==> src/rtl/lsu_pkg.sv <==
// lsu_pkg: shared types and helpers for the load/store unit.
//   lsu_size_t  - access size encoding (byte/half/word/doubleword)
//   lsu_state_t - load_store_unit FSM states
//   misaligned  - true when the byte offset is not a multiple of the size
package lsu_pkg;

  typedef enum logic [1:0] {
    SZ_B = 2'd0,
    SZ_H = 2'd1,
    SZ_W = 2'd2,
    SZ_D = 2'd3
  } lsu_size_t;

  typedef enum logic [1:0] {
    ST_IDLE,
    ST_RD,
    ST_WR,
    ST_RESP
  } lsu_state_t;

  function automatic logic misaligned(input lsu_size_t size, input logic [2:0] off);
    case (size)
      SZ_H:    return off[0];
      SZ_W:    return |off[1:0];
      SZ_D:    return |off;
      default: return 1'b0;
    endcase
  endfunction

endpackage

==> src/rtl/lsu_lane_align.sv <==
// lsu_lane_align: combinational lane steering for sub-doubleword accesses.
//   held   in  64 : doubleword read from memory
//   wdata  in  64 : store data, LSBs significant
//   off    in   3 : byte offset within the doubleword
//   size   in     : access size
//   zext   in   1 : zero-extend the load instead of sign-extending
//   rdata  out 64 : extracted and extended load value
//   merged out 64 : held doubleword with the store lanes replaced
module lsu_lane_align
  import lsu_pkg::*;
(
  input  logic [63:0] held,
  input  logic [63:0] wdata,
  input  logic [2:0]  off,
  input  lsu_size_t   size,
  input  logic        zext,
  output logic [63:0] rdata,
  output logic [63:0] merged
);

  logic [63:0] shifted;

  always_comb begin
    shifted = held >> {off, 3'b000};
    rdata   = '0;
    merged  = held;
    case (size)
      SZ_B: begin
        rdata = zext ? {56'b0, shifted[7:0]} : {{56{shifted[7]}}, shifted[7:0]};
        merged[{off, 3'b000} +: 8] = wdata[7:0];
      end
      SZ_H: begin
        rdata = zext ? {48'b0, shifted[15:0]} : {{48{shifted[15]}}, shifted[15:0]};
        merged[{off, 3'b000} +: 16] = wdata[15:0];
      end
      SZ_W: begin
        rdata = zext ? {32'b0, shifted[31:0]} : {{32{shifted[31]}}, shifted[31:0]};
        merged[{off, 3'b000} +: 32] = wdata[31:0];
      end
      SZ_D: begin
        // A reachable dword access is aligned, so off is 0 and shifted == held.
        rdata  = shifted;
        merged = wdata;
      end
      default: ;
    endcase
  end

endmodule

==> src/rtl/load_store_unit.sv <==
// load_store_unit: one-at-a-time byte/half/word/dword load/store engine in
// front of a 64-bit Data_Memory. Narrow stores are read-modify-write.
//   req_*      : request channel (valid/ready), latched on acceptance
//   resp_*     : response channel (valid/ready), rdata 0 for stores/errors
//   MemRead/MemWrite/Mem_Addr/Write_Data/Read_Data : memory port
//                (Read_Data combinational, write on the edge ending WR)
module load_store_unit
  import lsu_pkg::*;
#(
  parameter int unsigned ADDR_W = 64
) (
  input  logic              clk,
  input  logic              reset,
  input  logic              req_valid,
  output logic              req_ready,
  input  logic              req_write,
  input  logic [1:0]        req_size,
  input  logic              req_unsigned,
  input  logic [ADDR_W-1:0] req_addr,
  input  logic [63:0]       req_wdata,
  output logic              resp_valid,
  input  logic              resp_ready,
  output logic [63:0]       resp_rdata,
  output logic              resp_err,
  output logic              MemRead,
  output logic              MemWrite,
  output logic [ADDR_W-1:0] Mem_Addr,
  output logic [63:0]       Write_Data,
  input  logic [63:0]       Read_Data
);

  lsu_state_t        state;
  logic [ADDR_W-1:0] addr_q;
  lsu_size_t         size_q;
  logic              write_q;
  logic              zext_q;
  logic [63:0]       wdata_q;
  logic [63:0]       held_q;
  logic              err_q;

  logic [63:0]       load_data;
  logic [63:0]       merged;
  lsu_size_t         req_sz;
  logic              req_mis;

  assign req_sz  = lsu_size_t'(req_size);
  assign req_mis = misaligned(req_sz, req_addr[2:0]);

  always_ff @(posedge clk or posedge reset) begin
    if (reset) begin
      state   <= ST_IDLE;
      addr_q  <= '0;
      size_q  <= SZ_B;
      write_q <= 1'b0;
      zext_q  <= 1'b0;
      wdata_q <= '0;
      held_q  <= '0;
      err_q   <= 1'b0;
    end else begin
      case (state)
        ST_IDLE: begin
          if (req_valid) begin
            addr_q  <= req_addr;
            size_q  <= req_sz;
            write_q <= req_write;
            zext_q  <= req_unsigned;
            wdata_q <= req_wdata;
            err_q   <= req_mis;
            if (req_mis)                     state <= ST_RESP;
            else if (!req_write)             state <= ST_RD;
            else if (req_sz == SZ_D)         state <= ST_WR;
            else                             state <= ST_RD;
          end
        end
        ST_RD: begin
          held_q <= Read_Data;
          state  <= write_q ? ST_WR : ST_RESP;
        end
        ST_WR:   state <= ST_RESP;
        ST_RESP: if (resp_ready) state <= ST_IDLE;
        default: state <= ST_IDLE;
      endcase
    end
  end

  lsu_lane_align u_align (
    .held   (held_q),
    .wdata  (wdata_q),
    .off    (addr_q[2:0]),
    .size   (size_q),
    .zext   (zext_q),
    .rdata  (load_data),
    .merged (merged)
  );

  assign req_ready  = (state == ST_IDLE);
  assign resp_valid = (state == ST_RESP);
  assign MemRead    = (state == ST_RD);
  assign MemWrite   = (state == ST_WR);
  assign resp_err   = (state == ST_RESP) && err_q;
  assign resp_rdata = ((state == ST_RESP) && !write_q && !err_q) ? load_data : '0;
  assign Mem_Addr   = (MemRead || MemWrite) ? {addr_q[ADDR_W-1:3], 3'b000} : '0;
  assign Write_Data = MemWrite ? merged : '0;

endmodule

==> config.mk <==
export PLATFORM = ihp-sg13g2
export DESIGN_NAME = load_store_unit
export DESIGN_NICKNAME = d
export VERILOG_FILES = /design/src/rtl/lsu_pkg.sv /design/src/rtl/lsu_lane_align.sv /design/src/rtl/load_store_unit.sv
export SDC_FILE = /design/constraint.sdc
export NUM_CORES = 1
export LEC_CHECK = 0
export BUFFER_PORTS_ARGS = -buffer_cell sg13g2_buf_4
export CORE_UTILIZATION = 60
export CTS_CLUSTER_SIZE = 7
export DETAILED_ROUTE_END_ITERATION = 6
export PLACE_DENSITY = 0.89
export SYNTH_ARGS = -nofsm -noshare
export SYNTH_HDL_FRONTEND = slang
export SYNTH_SLANG_ARGS = --single-unit
==> constraint.sdc <==
create_clock -name clk -period 11.63 [get_ports clk]
set_input_delay 1.7445 -clock clk [delete_from_list [all_inputs] [get_ports clk]]
set_output_delay 1.7445 -clock clk [all_outputs]
set_load 0.01 [all_outputs]
==> results.yml, run 1 <==
run_status:
  status: "complete, but fails checks"
  violations: "fanout limit"
clock_tree:
  cts_buffer_depth: 3
  cts_tree: "built"
  postCtsSetupBuffers: 0
  clock_latency_ps: 390
  cts_resized: 0
  path_clk_slew_ps: 40
  cts.sinks: 199
  htreeDepth: 5
  cts_made_buffers: 49
  cts_hold_buf: 0
  ctsRootBufferMaster: "buf_8"
global_route:
  grt_max_degree: 17
  grt_pass1_vias: 14800
  grt_use_total_pct: 18.1
  grt_pass1_wl_um: 124000
  grt-ovfl-total: 0
  antenna_found_initial: 0
floorplanning:
  num_rows: 55
  pin_count: 397
  core-area_um2: 44000
  fp.dieArea_um2: 61100
  die-height_um: 247
  die_w_um: 247
  start_util_pct: 61.4
  taps: 0
synth:
  ys_top_cells_by_count: "297 x mux2_1, 199 x dfrbpq_1, 166 x nand2_1"
  synth_area_leaders: "dfrbpq_1 36%, mux2_1 20%, nand2_1 4.5%"
  ys_ff_latch: 199
  syn_inst: 1688
  ys.flop_type: "dfrbpq_1"
  syn_area_um2: 27000
  yosys.area.top_type: "dfrbpq_1"
  yosysTopAreaCellShare_pct: 36.1
  syn_area_per_cell_um2: 16.0
  synth_cell_type_count: 37
  seq_area_frac_synth_pct: 36.1
  yosysWarnings: 1
  yosysMostFrequentCell: "mux2_1"
layout:
  area_growth_pct: 23.0
  final_net_count: 2298
  layout.cells.non_filler: 2103
  postLayoutCoreUtil_pct: 75.5
  layout-drive-gt1-share_pct: 23.4
  antenna_cells: 0
worst_hold_path:
  hold_path.class: "reg -> reg"
worst_setup_path:
  cp-start-kind: "flip-flop"
  required_ps: 9890
  worstSetupPathType: "reg -> out"
  crit_path_end_kind: "output pin"
  path_max_fanout: 8
  critPathArrivalTime_ps: 2780
placed_design:
  io_buffers: 393
  placed_cells: 2047
  place.gp.congestion: 0.668
  dpl.hpwl_um: 68600
sta:
  setup_violations: 0
  finalSetupTns_ps: 0
  maxSlewViolCount: 0
  rsz0062_at_grt: "no"
  fin_crit_sh_pct: 38.9
  final_hold_viol_count: 0
  finClkSkew_ps: 11.4
  min_period_ps: 4520
  drv_fanout: 1
  max_freq_mhz: 221
  worstMarginPinSlew_ps: 619
  max_slew_margin_pct: 75.3
power:
  vdd_ir_drop_max_mv: 3.17
  powerDensity_nw_per_um2: 145
  power_leakage_nw: 994
job:
  maxCapViolCount: 0
routing:
  drcViolationCount: 0
  totalWireLength_um: 86600
  antenna_left: 0
  dr.pass1.iters: 5
  vias_per_cell: 7.39
  drt_iter0_markers: 1954
  vias: 15500
  wl_per_cell_um: 41.2
[per-stage QoR]
stage / worst slack [ps] / power (mW) / area [um^2] / hold slack (ps)
final: 7110 / 4.83 / 33200 / 314
after global routing: 6920 / 5.00 / 33200 / 328
after CTS: 7140 / 4.73 / 33200 / 317
after detailed placement: 7580 / 4.07 / 31700 / 310
after global placement: 7690 / 3.98 / 31700 / 306
after floorplan: 6300 / 3.33 / 27000 / 298
[final timing paths]
kind | startpoint | end | slack [ps] | cells past startpoint
worst min-delay path | addr_q[10]$_DFFE_PP0P_ | addr_q[10]$_DFFE_PP0P_ | 310 | 1
worst max register to register | state[0]$_DFFE_PP0P_ | held_q[35]$_DFFE_PP0P_ | 9400 | 7
min in group asynchronous | reset | addr_q[44]$_DFFE_PP0P_ | 1780 | 2
worst max-delay path | addr_q[1]$_DFFE_PP0P_ | resp_rdata[35] | 7110 | 13
max in group asynchronous | reset | held_q[37]$_DFFE_PP0P_ | 8200 | 9
worst min register to register | addr_q[10]$_DFFE_PP0P_ | addr_q[10]$_DFFE_PP0P_ | 310 | 1
[critical path: stages, from the launching register on]
cell and delay (ps):
dfrbpq_1 180, buf_1 170, buf_1 180, buf_1 150, nor2b_1 250, a22oi_1 140
o21ai_1 150, nand3b_1 110, and3_2 200, buf_1 190, buf_1 220, buf_1 230
a21oi_2 110, buf_4 110
[flip-flops by register name, summed over array words and instances, names as in the netlist]
name,flops
addr_q,64
err_q,1
size_q,2
held_q,64
wdata_q,64
zext_q,1
state,2
write_q,1
[layout by cell type (no fill, tap or decap), drive strengths merged, types with 3 or more instances in the layout]
master / count
a21o: 8
a21oi: 151
a221oi: 35
a22oi: 99
and2: 89
and3: 5
buf: 667
dfrbpq: 199
inv: 38
mux2: 297
mux4: 21
nand2: 168
nand2b: 49
nand3: 13
nand3b: 4
nand4: 3
nor2: 84
nor2b: 17
nor3: 27
o21ai: 114
or2: 6
or3: 4
tielo: 3
[final cells by class]
class,count,area (um^2)
Tie cell,3,21.8
Sequential cell,199,9750
Multi-Input combinational cell,1196,14400
Fill cell,1738,10800
Timing Repair Buffer,618,7340
Clock buffer,49,1500
Clock inverter,7,38.1
Inverter,31,172
[cell families after synthesis]
group                  after synthesis  synth area share, %
AO/OA/AOI/OAI                      407                 15.9
XOR/XNOR                             1               0.0537
buffers and inverters              292                 10.6
flip-flops                         199                 36.1
multiplexers                       318                 22.9
other                                1               0.0269
AND/OR/NAND/NOR                    470                 14.4
[where the power goes]
group          switching, mW  total, mW  internal (mW)
Combinational           1.28       2.44           1.16
Clock                  0.228      0.639          0.411
Sequential             0.353       1.75           1.40
Total                   1.86       4.83           2.97
[layer usage]
layer | routed length (um) | vias up | global-route usage (%)
Metal4 | 9620 | 139 | 1.98
Metal5 | 1220 | - | 0.402
Metal2 | 37300 | 7186 | 42.6
Metal1 | - | 6844 | -
Metal3 | 38400 | 1373 | 28.9
No activity file was read; power rests on OpenSTA's default activity.
==> inputs of run 2 (changes only) <==
--- a/config.mk
+++ b/config.mk
@@ -5,11 +5,12 @@
 export SDC_FILE = /design/constraint.sdc
 export NUM_CORES = 1
 export LEC_CHECK = 0
+export ABC_AREA = 1
 export BUFFER_PORTS_ARGS = -buffer_cell sg13g2_buf_4
-export CORE_UTILIZATION = 60
+export CORE_UTILIZATION = 51
 export CTS_CLUSTER_SIZE = 7
 export DETAILED_ROUTE_END_ITERATION = 6
-export PLACE_DENSITY = 0.89
+export PLACE_DENSITY = 0.81
 export SYNTH_ARGS = -nofsm -noshare
 export SYNTH_HDL_FRONTEND = slang
 export SYNTH_SLANG_ARGS = --single-unit
==> constraint.sdc (replaced) <==
create_clock -name clk -period 4 [get_ports clk]
set_input_delay 0.6 -clock clk [delete_from_list [all_inputs] [get_ports clk]]
set_output_delay 0.6 -clock clk [all_outputs]
set_load 0.01 [all_outputs]
==> run 2 against run 1 <==
Against the previous run: combinational power increased to 2.9 times the previous value; critical endpoint is now Write_Data[33]; global-route usage decreased by 1.6 points; critical path type unchanged; the run still ends with fanout limit unresolved; largest power group unchanged; register-to-register slack got worse by 7300 ps.
==> results.yml, run 2 <==
synth:
  yosysTopAreaCellShare_pct: 37.2
  ys_ff_latch: 199
  yosysWarnings: 1
  yosys.area.top_type: "dfrbpq_1"
  syn_area_per_cell_um2: 13.1
  syn_inst: 2001
  ys_top_cells_by_count: "414 x nand2_1, 239 x o21ai_1, 220 x nor2_1"
  yosysMostFrequentCell: "nand2_1"
  ys.flop_type: "dfrbpq_1"
  syn_area_um2: 26200
  seq_area_frac_synth_pct: 37.2
  synth_cell_type_count: 29
  synth_area_leaders: "dfrbpq_1 37%, nand2_1 11%, o21ai_1 8.3%"
floorplanning:
  start_util_pct: 52.0
  core-area_um2: 50400
  taps: 0
  num_rows: 59
  fp.dieArea_um2: 68500
  die-height_um: 262
  pin_count: 397
  die_w_um: 262
worst_setup_path:
  path_cells: "buf_1 > buf_1 > nor2_2 > xnor2_1 > nor2_1 > inv_1 > nand3_1 > nand2_1 > a21oi_1 > buf_4"
  cp-start-kind: "flip-flop"
  cpLargestDelayFamily: "simple AND/OR/NAND/NOR gates"
  critPathArrivalTime_ps: 2510
  path_max_fanout: 8
  r2r_slack_ps: 2120
  crit_top_cell: "buf_1"
  required_ps: 3400
  slowest_stage: "nor2_1"
  crit_buf_inv: 4
  crit_path_end_kind: "output pin"
  cpPeakStageDelay_ps: 380
  worstSetupPathType: "reg -> out"
routing:
  dr.pass1.iters: 5
  vias_per_cell: 6.76
  wl_per_cell_um: 35.4
  totalWireLength_um: 87800
  vias: 16800
  antenna_left: 0
  drt_iter0_markers: 1840
  drcViolationCount: 0
sta:
  min_period_ps: 3110
  max_slew_margin_pct: 83.8
  maxSlewViolCount: 0
  finClkSkew_ps: 11.0
  rsz0062_at_grt: "no"
  final_hold_viol_count: 0
  max_freq_mhz: 321
  worstMarginPinSlew_ps: 407
  setup_violations: 0
  fin_crit_sh_pct: 77.8
  drv_fanout: 1
  finalSetupTns_ps: 0
power:
  vdd_ir_drop_max_mv: 16.8
  powerDensity_nw_per_um2: 417
  power_leakage_nw: 1350
global_route:
  busiest_layer: "Metal2"
  antenna_found_initial: 0
  grt_use_total_pct: 16.5
  grt_max_degree: 17
  grtUsagemetal2_pct: 35.9
  use_metal4_pct: 3.53
  grt_pass1_wl_um: 127000
  grt_pass1_vias: 16400
  grt-ovfl-total: 0
  grt_use_metal3_pct: 27.5
layout:
  layout-drive-gt1-share_pct: 20.0
  top_regs: "addr_q (64), held_q (64), wdata_q (64)"
  n_fill_cell: 2543
  postLayoutCoreUtil_pct: 65.3
  final_cell_mix: "414 x nand2_1, 393 x buf_4, 239 x o21ai_1"
  area_growth_pct: 25.7
  final_net_count: 2675
  multi_input_area_um2: 13500
  regArea_um2: 9750
  antenna_cells: 0
  final_common_cell: "nand2_1"
job:
  maxCapViolCount: 0
clock_tree:
  cts_buffer_depth: 3
  ctsRootBufferMaster: "buf_8"
  htreeDepth: 5
  cts_tree: "built"
  path_clk_slew_ps: 30
  cts.sinks: 199
  cts_hold_buf: 0
  postCtsSetupBuffers: 0
  clock_latency_ps: 380
  cts_resized: 0
  cts_made_buffers: 49
run_status:
  status: "complete, but fails checks"
  violations: "fanout limit"
placed_design:
  dpl.hpwl_um: 73500
  io_buffers: 393
  place.gp.congestion: 0.687
worst_hold_path:
  hold_path.class: "reg -> reg"
## run 2: cell count changes in the layout (fill, tap and decap cells not counted), moves of 76 or more
cell     previous run  this run
nor2_1             83       220
nor2b_1            15        91
and2_1             89         5
mux2_1            297       110
o21ai_1           114       239
inv_1              36       128
nand2_1           166       414
## run 2: cell families (layout without fill, tap and decap cells)
group	Yosys count	count (layout)	synth area share (%)
muxes	110	110	7.62
buffers and inverters	329	806	11.2
DFF	199	199	37.2
xor gates and xnor gates	2	2	0.111
other	1	3	0.0277
AOI/OAI and AO/OA	492	492	17.9
and+or+nand+nor	868	868	26.0
## run 2: where the power goes
part           switching (mW)  internal (mW)
clock                   0.632           1.19
combinational            4.35           2.75
sequential              0.777           4.05
## run 2: metrics by stage
stage | total power [mW] | cells | instance area, um^2 | setup WS [ps] | hold slack [ps]
detailed placement | 11.6 | 2424 | 31400 | 1320 | 299
global placement | 11.5 | 2424 | 31400 | 1430 | 296
global route | 14.4 | 2480 | 32900 | 706 | 324
floorplan | 8.99 | 2003 | 26200 | 1480 | 279
CTS | 13.5 | 2480 | 32900 | 918 | 313
finish | 13.8 | 2480 | 32900 | 888 | 314
## run 2: layer usage
layer,routed length [um],vias to the layer above
Metal1,-,7680
Metal2,34300,7546
Metal3,40600,1358
Metal4,11700,171
Metal5,1290,-
## run 2: final timing paths
kind                       depth (start not counted)                       to              startpoint
max                                               10           Write_Data[33]   addr_q[0]$_DFFE_PP0P_
min                                                1   addr_q[35]$_DFFE_PP0P_  addr_q[35]$_DFFE_PP0P_
max reg2reg                                        8   addr_q[20]$_DFFE_PP0P_    state[0]$_DFFE_PP0P_
min reg2reg                                        1   addr_q[35]$_DFFE_PP0P_  addr_q[35]$_DFFE_PP0P_
max in group asynchronous                          6   held_q[40]$_DFFE_PP0P_                   reset
min in group asynchronous                          2  wdata_q[18]$_DFFE_PP0P_                   reset
## run 2: cell type report
class                           count  area share (%)
Clock buffer                       49            4.57
Sequential cell                   199            29.6
Tie cell                            3          0.0661
Clock inverter                      7           0.116
Inverter                          138            2.46
Multi-Input combinational cell   1472            41.0
Timing Repair Buffer              612            22.1
==> inputs of run 3 (changes only) <==
--- a/config.mk
+++ b/config.mk
@@ -7,10 +7,10 @@
 export LEC_CHECK = 0
 export ABC_AREA = 1
 export BUFFER_PORTS_ARGS = -buffer_cell sg13g2_buf_4
-export CORE_UTILIZATION = 51
+export CORE_UTILIZATION = 56
 export CTS_CLUSTER_SIZE = 7
 export DETAILED_ROUTE_END_ITERATION = 6
-export PLACE_DENSITY = 0.81
+export PLACE_DENSITY = 0.84
 export SYNTH_ARGS = -nofsm -noshare
 export SYNTH_HDL_FRONTEND = slang
 export SYNTH_SLANG_ARGS = --single-unit
==> constraint.sdc (replaced) <==
create_clock -name clk -period 2.89 [get_ports clk]
set_input_delay 0.4335 -clock clk [delete_from_list [all_inputs] [get_ports clk]]
set_output_delay 0.4335 -clock clk [all_outputs]
set_load 0.01 [all_outputs]
==> run 3 against run 2 <==
Against the previous run: the flow still finishes with violations (fanout limit); sequential power up 39%; hold slack worse by 94 ps; via count up 0.13%; register-to-register slack worse by 1000 ps; critical path depth up 2; combinational power up 38%; wire length down 1.9%; critical path type unchanged; global-route usage up 0.97 points; clock power up 39%; first-iteration DRC count up 6.7%; final cell count up 0.44%.
==> results.yml, run 3 (synthesis gave the netlist of run 2 again) <==
run_status:
  status: "complete, but fails checks"
  violations: "fanout limit"
layout:
  n_fill_cell: 2137
  layout.cells.non_filler: 2491
  design_area_um2: 33000
  top_regs: "addr_q (64), held_q (64), wdata_q (64)"
  area_growth_pct: 26.1
  layout-drive-gt1-share_pct: 20.4
  antenna_cells: 0
  final_common_cell: "nand2_1"
  final_net_count: 2686
  final_cell_mix: "414 x nand2_1, 393 x buf_4, 239 x o21ai_1"
worst_setup_path:
  path_cells: "buf_2 > inv_4 > buf_1 > nand2_1 > nand2_1 > buf_1 > nor2_1 > nand2_1 > a21oi_1 > nor2b_1 > a21oi_1 > buf_4"
  r2r_cells: 7
  r2r-end: "wdata_q[54]$_DFFE_PP0P_"
  crit_path_end_kind: "output pin"
  cpPeakStageDelay_ps: 320
  worst_r2r_startpoint: "state[1]$_DFFE_PP0P_"
  critPathArrivalTime_ps: 2360
  cp-start-kind: "flip-flop"
  required_ps: 2460
  r2r_slack_ps: 1090
  crit_buf_inv: 5
  cpLargestDelayFamily: "simple AND/OR/NAND/NOR gates"
  slowest_stage: "nor2_1"
  crit_top_cell: "nand2_1"
  worstSetupPathType: "reg -> out"
  path_max_fanout: 8
  cp-startpoint: "addr_q[0]$_DFFE_PP0P_"
sta:
  finClkSkew_ps: 9.42
  drv_fanout: 1
  max_slew_margin_pct: 83.1
  fin_ws_ps: 98.7
  final_hold_viol_count: 0
  rsz0062_at_grt: "no"
  max_freq_mhz: 358
  worstMarginPinSlew_ps: 424
  finalSetupTns_ps: 0
  min_period_ps: 2790
  fin_crit_sh_pct: 96.6
  maxSlewViolCount: 0
  setup_violations: 0
worst_hold_path:
  min_to: "addr_q[3]$_DFFE_PP0P_"
  whs_path_depth: 3
  min_from: "req_addr[3]"
  hold_path.class: "in -> reg"
job:
  maxCapViolCount: 0
clock_tree:
  cts_made_buffers: 49
  path_clk_slew_ps: 30
  cts_buffer_depth: 3
  cts_tree: "built"
  ctsRootBufferMaster: "buf_8"
  cts_hold_buf: 0
  clock_latency_ps: 390
  htreeDepth: 5
  cts.sinks: 199
power:
  powerDensity_nw_per_um2: 575
  power_mw: 19.0
  vdd_ir_drop_max_mv: 18.7
  power_leakage_nw: 1060
floorplanning:
  die_w_um: 251
  pin_count: 397
  num_rows: 56
  fp.dieArea_um2: 63100
  start_util_pct: 57.3
  die-height_um: 251
  core-area_um2: 45700
  taps: 0
placed_design:
  dpl.hpwl_um: 72200
  place.gp.congestion: 0.639
  pre_cts_slack_ps: 569
  io_buffers: 393
  placed_area_um2: 31500
  placed_cells: 2434
global_route:
  grt_max_degree: 17
  grt_pass1_wl_um: 124000
  grt_use_total_pct: 17.5
  grt-ovfl-total: 0
  antenna_found_initial: 0
  grt_pass1_vias: 16100
routing:
  drcViolationCount: 0
  totalWireLength_um: 86200
  vias: 16800
  antenna_left: 0
  wl_per_cell_um: 34.6
  drt_iter0_markers: 1963
  dr.pass1.iters: 5
  vias_per_cell: 6.74
-- run 3: power by group --
| part | switching, mW | total [mW] | internal (mW) |
|---|---|---|---|
| Combinational | 5.93 | 9.77 | 3.84 |
| Clock | 0.885 | 2.54 | 1.65 |
| Sequential | 1.10 | 6.70 | 5.60 |
-- run 3: area by class of cell --
cell class / count / area [um^2] / share of cell area, %
inverter: 138 / 811 / 2.45
tie: 3 / 21.8 / 0.0659
clock buffer: 49 / 1500 / 4.55
multi-input combinational: 1472 / 13500 / 40.9
sequential: 199 / 9750 / 29.5
timing repair buffer: 623 / 7400 / 22.4
clock inverter: 7 / 38.1 / 0.115
-- run 3: how the worst max path moves through the flow --
stage	endpoint	cells past startpoint	slack, ps
floorplan	addr_q[0]$_DFFE_PP0P_	1	540
global placement	Write_Data[39]	12	620
detailed placement	Write_Data[52]	11	570
CTS	Write_Data[54]	12	120
global route	resp_rdata[42]	14	10
finish	Write_Data[39]	12	100
-- run 3: timing repair --
action	in CTS	in global routing
gates resized for setup	0	4
endpoints found under the setup margin	0	20
setup buffers	0	1
-- run 3: worst register-to-register path: stages, from the launching register on --
cell and delay, ps:
dfrbpq_1 190, nor2_1 140, inv_1 100, nor2_1 310
buf_2 210, buf_1 250, buf_1 280, mux2_1 220
-- run 3: routing by layer --
layer	up-vias	track usage [%]	routed length (um)
Metal5	-	0	623
Metal2	7596	38.0	34300
Metal4	108	3.23	10700
Metal3	1375	29.7	40500
Metal1	7698	-	-
-- run 3: through the flow --
step                hold slack (ps)  utilization [%]
detailed placement              300             68.9
floorplan                       279                -
global placement                296             68.9
global route                    172             72.3
finish                          220             72.3
CTS                             187             72.2
